==> config.mk <==
export PLATFORM = asap7
export DESIGN_NAME = ifid_skid_reg
export DESIGN_NICKNAME = d
export VERILOG_FILES = /design/src/rtl/ifid_skid_reg.sv
export SDC_FILE = /design/constraint.sdc
export NUM_CORES = 1
export LEC_CHECK = 0
export BUFFER_PORTS_ARGS = -buffer_cell BUFx2_ASAP7_75t_R
export CORE_MARGIN = 1
export CORE_UTILIZATION = 40
export CORNER = TC
export CTS_CLUSTER_DIAMETER = 40
export DETAILED_ROUTE_END_ITERATION = 6
export SLEW_MARGIN = 20
export SYNTH_ARGS = -nofsm -noshare
export SYNTH_HDL_FRONTEND = slang
export SYNTH_SLANG_ARGS = --single-unit
==> constraint.sdc <==
# times in ps, capacitances in fF
create_clock -name clk -period 500 [get_ports clk]
set_input_delay 75 -clock clk [delete_from_list [all_inputs] [get_ports clk]]
set_output_delay 75 -clock clk [all_outputs]
set_load 5 [all_outputs]
==> src/rtl/ifid_skid_reg.sv <==
// IF/ID pipeline register: valid/ready handshake, 2-entry skid, flush-to-bubble, field decode.
// Define IFID_PERF_CNT_EN to add saturating stall_cnt / flush_cnt outputs.
module ifid_skid_reg #(
    parameter int unsigned PC_W    = 32,
    parameter int unsigned INS_W   = 32,
    parameter logic [31:0] NOP_INS = 32'h0000_0000
) (
    input  logic             clk,
    input  logic             rst_n,
    input  logic             flush,
    input  logic             in_valid,
    output logic             in_ready,
    input  logic [PC_W-1:0]  in_pcp4,
    input  logic [INS_W-1:0] in_ins,
    output logic             out_valid,
    input  logic             out_ready,
    output logic [PC_W-1:0]  out_pcp4,
    output logic [INS_W-1:0] out_ins,
    output logic [5:0]       op,
    output logic [4:0]       rs_fmt,
    output logic [4:0]       rt_ft,
    output logic [4:0]       rd_fs,
    output logic [4:0]       sh_fd,
    output logic [5:0]       fun,
    output logic [15:0]      im,
    output logic [25:0]      ad
`ifdef IFID_PERF_CNT_EN
    ,
    output logic [31:0]      stall_cnt,
    output logic [31:0]      flush_cnt
`endif
);

    localparam logic [INS_W-1:0] NopIns = INS_W'(NOP_INS);

    logic             main_valid_q, main_valid_d;
    logic [PC_W-1:0]  main_pcp4_q, main_pcp4_d;
    logic [INS_W-1:0] main_ins_q, main_ins_d;
    logic             skid_valid_q, skid_valid_d;
    logic [PC_W-1:0]  skid_pcp4_q, skid_pcp4_d;
    logic [INS_W-1:0] skid_ins_q, skid_ins_d;

    logic accept;
    logic deliver;

    assign in_ready = ~skid_valid_q;
    assign accept   = in_valid & in_ready;
    assign deliver  = main_valid_q & out_ready;

    always_comb begin
        main_valid_d = main_valid_q;
        main_pcp4_d  = main_pcp4_q;
        main_ins_d   = main_ins_q;
        skid_valid_d = skid_valid_q;
        skid_pcp4_d  = skid_pcp4_q;
        skid_ins_d   = skid_ins_q;
        if (flush) begin
            main_valid_d = 1'b0;
            skid_valid_d = 1'b0;
        end else if (!main_valid_q || deliver) begin
            // Skid holds the older word, so it always wins the refill of main.
            if (skid_valid_q) begin
                main_valid_d = 1'b1;
                main_pcp4_d  = skid_pcp4_q;
                main_ins_d   = skid_ins_q;
                skid_valid_d = 1'b0;
            end else if (accept) begin
                main_valid_d = 1'b1;
                main_pcp4_d  = in_pcp4;
                main_ins_d   = in_ins;
            end else begin
                main_valid_d = 1'b0;
            end
        end else if (accept) begin
            skid_valid_d = 1'b1;
            skid_pcp4_d  = in_pcp4;
            skid_ins_d   = in_ins;
        end
    end

    always_ff @(posedge clk or negedge rst_n) begin
        if (!rst_n) begin
            main_valid_q <= 1'b0;
            main_pcp4_q  <= '0;
            main_ins_q   <= NopIns;
            skid_valid_q <= 1'b0;
            skid_pcp4_q  <= '0;
            skid_ins_q   <= NopIns;
        end else begin
            main_valid_q <= main_valid_d;
            main_pcp4_q  <= main_pcp4_d;
            main_ins_q   <= main_ins_d;
            skid_valid_q <= skid_valid_d;
            skid_pcp4_q  <= skid_pcp4_d;
            skid_ins_q   <= skid_ins_d;
        end
    end

    always_comb begin
        out_valid = main_valid_q;
        out_pcp4  = main_valid_q ? main_pcp4_q : '0;
        out_ins   = main_valid_q ? main_ins_q : NopIns;
    end

    assign op     = out_ins[31:26];
    assign rs_fmt = out_ins[25:21];
    assign rt_ft  = out_ins[20:16];
    assign rd_fs  = out_ins[15:11];
    assign sh_fd  = out_ins[10:6];
    assign fun    = out_ins[5:0];
    assign im     = out_ins[15:0];
    assign ad     = out_ins[25:0];

`ifdef IFID_PERF_CNT_EN
    logic [31:0] stall_cnt_q, stall_cnt_d;
    logic [31:0] flush_cnt_q, flush_cnt_d;
    logic [1:0]  flush_kill;
    logic [32:0] flush_sum;

    // A word delivered in the flush cycle was consumed by decode, not killed.
    assign flush_kill = {1'b0, main_valid_q & ~deliver} + {1'b0, skid_valid_q};
    assign flush_sum  = {1'b0, flush_cnt_q} + {31'b0, flush_kill};

    always_comb begin
        stall_cnt_d = stall_cnt_q;
        flush_cnt_d = flush_cnt_q;
        if (main_valid_q && !out_ready && stall_cnt_q != 32'hFFFF_FFFF) begin
            stall_cnt_d = stall_cnt_q + 32'd1;
        end
        if (flush) begin
            flush_cnt_d = flush_sum[32] ? 32'hFFFF_FFFF : flush_sum[31:0];
        end
    end

    always_ff @(posedge clk or negedge rst_n) begin
        if (!rst_n) begin
            stall_cnt_q <= '0;
            flush_cnt_q <= '0;
        end else begin
            stall_cnt_q <= stall_cnt_d;
            flush_cnt_q <= flush_cnt_d;
        end
    end

    assign stall_cnt = stall_cnt_q;
    assign flush_cnt = flush_cnt_q;
`endif

endmodule

======== Word-level counts from Yosys, hierarchy flattened ========
Index checks and enable logic that the tools add are counted.
W data, S select, Z words.
storage, ports and cells
  word-level logic and storage cells ...... 31
  register bits after elaboration ......... 130
  input bits .............................. 69
  output and inout bits ................... 140
cells by class
  muxes and demuxes ....................... 13
  reduce and logical (&&, ||, !) cells .... 7
  bitwise operators ....................... 5
operator list
  cell                number
  $mux W32            6
  $mux W1             7
  $reduce_and A3 Y1   2
  $reduce_bool A2 Y1  2
  $not A1 Y1          3
  $reduce_bool A3 Y1  1
  $and A1 B1 Y1       2
  $logic_not A1 Y1    1
  $logic_or A1 B1 Y1  1

======== Depth between registers and ports, before layout ========
Gate-level depths: netlist (run 1).
  word-level depth ........................ 6
  mapped depth ............................ 6
  mapped depth without buffers ............ 4

======== Least setup slack after synthesis (run 1) ========
No wires, ideal clock.
  path type ............................... reg-to-output
  start ................................... register main_valid_q (netlist: out_valid)
  end ..................................... output port fun[0]
  stages on the path, launching flop included .. 5
  path buffers ............................ 3
  required time ........................... 425.0 ps
  setup slack ............................. 193.1 ps
  arrival time ............................ 231.9 ps
  cell sequence ........................... DFFASRHQNx1 BUFx2 BUFx2 NOR2x1 BUFx2
on the way
  word-level cells in the longest chain between the ends .. 1
ends and longest elaborated chain
  item                    line  source
  start, declared         36    logic main_valid_q, main_valid_d;
  start signal, assigned  90    main_valid_q <= main_valid_d;
  $mux W32                102   out_ins = main_valid_q ? main_ins_q : NopIns;
  end, declared           24    output logic [5:0] fun,
Every way passes these cells.

======== Worst setup path after layout (run 1) ========
  start ................................... register main_valid_q (netlist: out_valid)
  end ..................................... output port fun[5]
Same word-level chain as after synthesis.

==> results_dict.tcl, run 1 <==
set metrics [dict create \
    synth_largest_area_cell "DFFASRHQNx1" \
    root_buffer "BUFx4" \
    synthAdderAreaFrac 0 \
    worstHoldPathCells 2 \
    fmax_mhz 2560 \
    grt_pass1_wl_um 3050 \
    ys.warnings.count 1 \
    syn_area_per_cell_sq_um 0.150 \
    start_util 0.406 \
    regArea_sq_um 49.3 \
    first_iter_violations 213 \
    irDropWorstVdd_v 0.00221 \
    status "finished, final reports clean" \
    grt_max_degree 105 \
    synth_comb_area_leader "compound AO/OA/AOI/OAI gates" \
    vias 6664 \
    cts_tree "done" \
    portBuffers 208 \
    finalSetupTns_ps 0 \
    hpwl_um 1340 \
    cts_max_level 4 \
    relSlewSlack 0.425 \
    min_period_ps 391 \
    syn-cell-area_sq_um 97.2 \
    syn_inst 650 \
    antenna_cells 0 \
    finalHoldViolCount 0 \
    leakage_nw 82.2 \
    die_y_um 17.6 \
    max_stage_delay_ps 74 \
    syn_to_final_growth_pct 23.2 \
    numClockSinks 130 \
    power_density_nw_per_um2 8240 \
    die_x_um 17.6 \
    period_share 0.782 \
    final.setup_skew_ps 4.85 \
    num_rows 57 \
    drv_slew 0 \
    rr_endpoint "skid_pcp4_q[6]" \
    crit_family "buffers and inverters" \
    worst_ep_arrival_time_ps 316 \
    seq_area_frac_synth 0.507 \
    synth_cell_type_count 18 \
    drt-vias-per-instance 6.50 \
    gp_congestion 0.525 \
    crit_path_max_fanout 55 \
    routed_wl_um 1990 \
    multi_input_area_sq_um 38.2 \
    end_kind "output pin" \
    hold_path_end "skid_pcp4_q[19]" \
    crit_required_ps 425 \
    maxCapViolations 0 \
    drive_gt1_frac 0.355 \
    rsz0062_at_grt "no" \
    hp-class "input pin to register" \
    setup_viol 0 \
    finalNetCount 967 \
    fill_cells 1269 \
    reg2reg_setup_slack_ps 194 \
    ctsResizeCount 0 \
    r2r-start "out_valid" \
    overflow 0 \
    startpoint_type "register" \
    clock_latency_ps 83 \
    synth_xor_area_frac 0 \
    clk_pin_slew_ps 16 \
    drcViolationCount 0 \
    reg2regPathDepth 5 \
    holdWs_ps 13.2 \
    cts_made_buffers 17 \
    crit_chain "BUFx6f > NOR2x1 > BUFx2" \
    core_sq_um 239 \
    worstHoldStart "in_pcp4[19]" \
    ys_seq_elements 130 \
    crit_buf_inv 2 \
    grt.total_usage 0.0772 \
    synth_top_area_frac 0.507 \
    worstSetupPathType "register to output pin" \
    synthSimpleGateAreaFrac 0.178 \
    synth-compound-area-share 0.215 \
    slowest_stage "DFFASRHQNx1" \
    clock_path_buffers 2 \
    firstDrtPassIters 4 \
    io_pins 209 \
    fp.dieArea_sq_um 309 \
    wl_per_cell_um 1.94 \
    final_antenna_net_count 0 \
    synth.area.top_cells "DFFASRHQNx1, NOR2x1, BUFx2" \
    utilization 0.500 \
    tightestPinTransition_ps 184 \
    grt_pass1_vias 5999 \
]
## through the flow
stage | area (sq um) | power [mW] | instances | worst slack (ps)
floorplan | 103 | 0.623 | 779 | 193
global placement | 113 | 0.672 | 987 | 187
detailed placement | 113 | 0.674 | 987 | 186
CTS | 118 | 0.991 | 1019 | 109
global route | 120 | 1.02 | 1025 | 96.2
finish | 120 | 0.987 | 1025 | 109
## area by class of cell
cell class / count / area share
Clock inverter: 12 / 0.0114
Clock buffer: 20 / 0.0332
Sequential cell: 130 / 0.412
Tap cell: 114 / 0.0278
Multi-Input combinational cell: 392 / 0.319
Timing Repair Buffer: 223 / 0.148
Inverter: 4 / 0.00146
Tie cell: 130 / 0.0475
## cell families (layout without fill, tap and decap cells)
kind of cell	count (synthesis)	count (layout)
compound gates	195	195
other cells	1	130
flops	130	130
simple gates	197	197
buf+inv	127	259
## synth_stat cells (all sizes together)
cell	instances
OR3	1
AND2	1
BUF	123
NAND2	64
OR2	1
INV	4
AOI21	64
AOI211	1
DFFASRHQN	130
NOR2	129
AND4	1
AO21	65
TIEHI	1
OA211	65
## worst max-delay path by stage
stage / startpoint / endpoint / slack, ps / depth (start not counted)
2_1_floorplan: out_valid / fun[0] / 193 / 4
3_3_place_gp: in_valid / main_pcp4_q[21] / 187 / 6
3_5_place_dp: in_valid / main_pcp4_q[21] / 186 / 6
4_1_cts: out_valid / sh_fd[1] / 109 / 3
5_1_grt: out_valid / ad[0] / 96 / 3
6_report: out_valid / fun[5] / 109 / 3
## power breakdown
part / leakage (nW) / switching, mW / total (mW) / internal [mW]
sequential: 23.7 / 0.0548 / 0.420 / 0.365
clock: 7.37 / 0.140 / 0.318 / 0.178
combinational: 51.1 / 0.143 / 0.250 / 0.106
## worst reg2reg max path, stage delays in order, from the launching register on
cell and delay (ps):
DFFASRHQNx1 77, NOR2x2 23, AND4x1 41, BUFx6f 73, NOR2x1 57, AO21x1 28
## flip-flops by register name, summed over array words and instances, names as in the netlist
signal / cells
main_pcp4_q: 32
main_ins_q: 32
out_valid: 1
skid_ins_q: 32
skid_pcp4_q: 32
skid_valid_q: 1
## cell usage in the layout (no fill, tap or decap), types with 3 or more instances in the layout
cell type	count
AO21x1	65
TIEHIx1	130
INVx1	4
INVx4	5
BUFx3	6
NAND2x1	64
DFFASRHQNx1	130
BUFx6f	3
BUFx16f	4
OA211x2	65
BUFx10	20
INVx5	3
NOR2x1	128
BUFx2	209
AOI21x1	64
## per-layer routing
metal	share of wire	wire [um]	track usage
M2	0.40	796	0.182
M3	0.45	889	0.140
M4	0.10	200	0.0309
M5	0.053	106	0.0317
M6	0	0	0
M7	0	0	0
## timing repair
action	CTS	global route
setup buffers	0	0
hold endpoints to repair	0	8
hold buffers	0	2
Note: power is estimated with default switching activity, not from simulation.
==> run 2, diff against run 1 <==
Clock period 500 ps to 380 ps, I/O delays scaled along.
==> run 2 against run 1 <==
  * Global-route usage rose by 0.29 points
  * Hold slack worse by 4.6 ps
  * Non-clock buffer count increased by 64
  * Highest routed layer unchanged
==> results_dict.tcl, run 2 (synthesized netlist as in run 1, its figures left out) <==
set metrics [dict create \
    end_kind "output pin" \
    crit_required_ps 323 \
    dpl_cell_area_sq_um 113 \
    numClockSinks 130 \
    relSlewSlack 0.556 \
    clk_pin_slew_ps 14 \
    syn_to_final_growth_pct 27.1 \
    cts_made_buffers 17 \
    setup_viol 0 \
    worst_ep_arrival_time_ps 294 \
    dpl.cell_count 990 \
    finalNetCount 1031 \
    overflow 0 \
    holdWs_ps 8.62 \
    die_x_um 17.6 \
    antenna_cells 0 \
    cts_tree "done" \
    maxCapViolations 0 \
    grt_pass1_vias 6440 \
    status "finished, final reports clean" \
    wl_m3_um 929 \
    root_buffer "BUFx4" \
    p_sw_mw 0.435 \
    final.setup_skew_ps 4.95 \
    grt_max_degree 89 \
    core_sq_um 239 \
    start_util 0.406 \
    hp-class "input pin to register" \
    finalSetupTns_ps 0 \
    first_iter_violations 131 \
    crit_path_max_fanout 65 \
    sw_frac_of_total 0.338 \
    cts_max_level 4 \
    min_period_ps 351 \
    grt_pass1_wl_um 3190 \
    num_rows 57 \
    stdcell_area_sq_um 124 \
    startpoint_type "register" \
    wl_per_cell_um 1.85 \
    clock_latency_ps 83 \
    mostFrequentLayoutCells "BUFx2, DFFASRHQNx1, TIEHIx1" \
    firstDrtPassIters 4 \
    hpwl_um 1340 \
    drcViolationCount 0 \
    highest_layer "M5" \
    leakage_nw 85.4 \
    drv_slew 0 \
    fp.dieArea_sq_um 309 \
    finalWorstSetupSlack_ps 29.2 \
    period_share 0.923 \
    routed_wl_um 2020 \
    wl_m4_um 215 \
    vias 6884 \
    combPwrFrac 0.263 \
    portBuffers 208 \
    rsz0062_at_grt "no" \
    io_pins 209 \
    final_antenna_net_count 0 \
    p_clk_frac 0.310 \
    p_int_mw 0.853 \
    tightestPinTransition_ps 142 \
    mostFrequentLayoutCell "BUFx2" \
    fmax_mhz 2850 \
    cts_setup_buffers 0 \
    irDropWorstVdd_v 0.00300 \
    grt.total_usage 0.0801 \
    layoutNonFillerInstCount 1088 \
    clock_path_buffers 2 \
    preCtsSetupSlack_ps 93.0 \
    worstSetupPathType "register to output pin" \
    m2Wirelength_um 771 \
    gp_congestion 0.519 \
    seqPwrFrac 0.427 \
    power_density_nw_per_um2 10400 \
    drt-vias-per-instance 6.33 \
    die_y_um 17.6 \
    drive_gt1_frac 0.396 \
    finalHoldViolCount 0 \
]
[run 2: cell types whose count changed in the layout (fill, tap and decap cells not counted), moves of 2 or more]
| cell | delta |
|---|---|
| BUFx10 | -2 |
| BUFx8 | +2 |
| INVx3 | +3 |
| BUFx2 | +64 |
| BUFx6f | +3 |
| BUFx16f | -4 |
[run 2: worst paths after layout]
kind	from	end	slack (ps)	cells after the start
min in group asynchronous	rst_n	main_ins_q[30]	16	3
worst min register to register	main_ins_q[25]	main_ins_q[25]	58	1
max in group asynchronous	rst_n	skid_pcp4_q[13]	246	4
worst max-delay path	out_valid	ad[9]	29	3
worst min-delay path	flush	out_valid	9	3
worst max register to register	skid_valid_q	main_pcp4_q[31]	82	4
[run 2: cell type report]
class	count	area [sq um]
Clock buffer	20	3.92
Clock inverter	11	0.962
Fill cell	1333	116
Inverter	4	0.175
Multi-Input combinational cell	392	38.2
Sequential cell	130	49.3
Tap cell	114	3.32
Tie cell	130	5.69
Timing Repair Buffer	287	21.9
[run 2: metal layers]
layer,up-vias,track usage
M1,2590,-
M2,3794,0.185
M3,385,0.151
M4,115,0.0325
M5,0,0.0287
M6,0,0
M7,-,0
[run 2: power groups by stage]
| stage | Sequential (mW) | Clock [mW] | Combinational, mW |
|---|---|---|---|
| 4_1_cts | 0.551 | 0.406 | 0.340 |
| 3_5_place_dp | 0.558 | 0 | 0.328 |
| 5_1_grt | 0.556 | 0.420 | 0.356 |
| 2_1_floorplan | 0.550 | 0 | 0.269 |
| 3_3_place_gp | 0.558 | 0 | 0.326 |
| 6_report | 0.550 | 0.399 | 0.339 |
[run 2: repair_timing]
action	CTS	global route
gates resized for setup	0	2
endpoints found under the setup margin	0	86
endpoints found under the hold margin	99	3
hold buffers	65	1
[run 2: worst max-delay path, stage by stage, from the launching register on]
cell         delay [ps]
DFFASRHQNx1          69
BUFx10               53
NOR2x1               37
BUFx2                37
[run 2: stage by stage]
stage	power [mW]	utilization
after floorplan	0.820	-
after global placement	0.883	0.473
after detailed placement	0.886	0.473
after CTS	1.30	0.514
after global routing	1.33	0.516
final	1.29	0.516
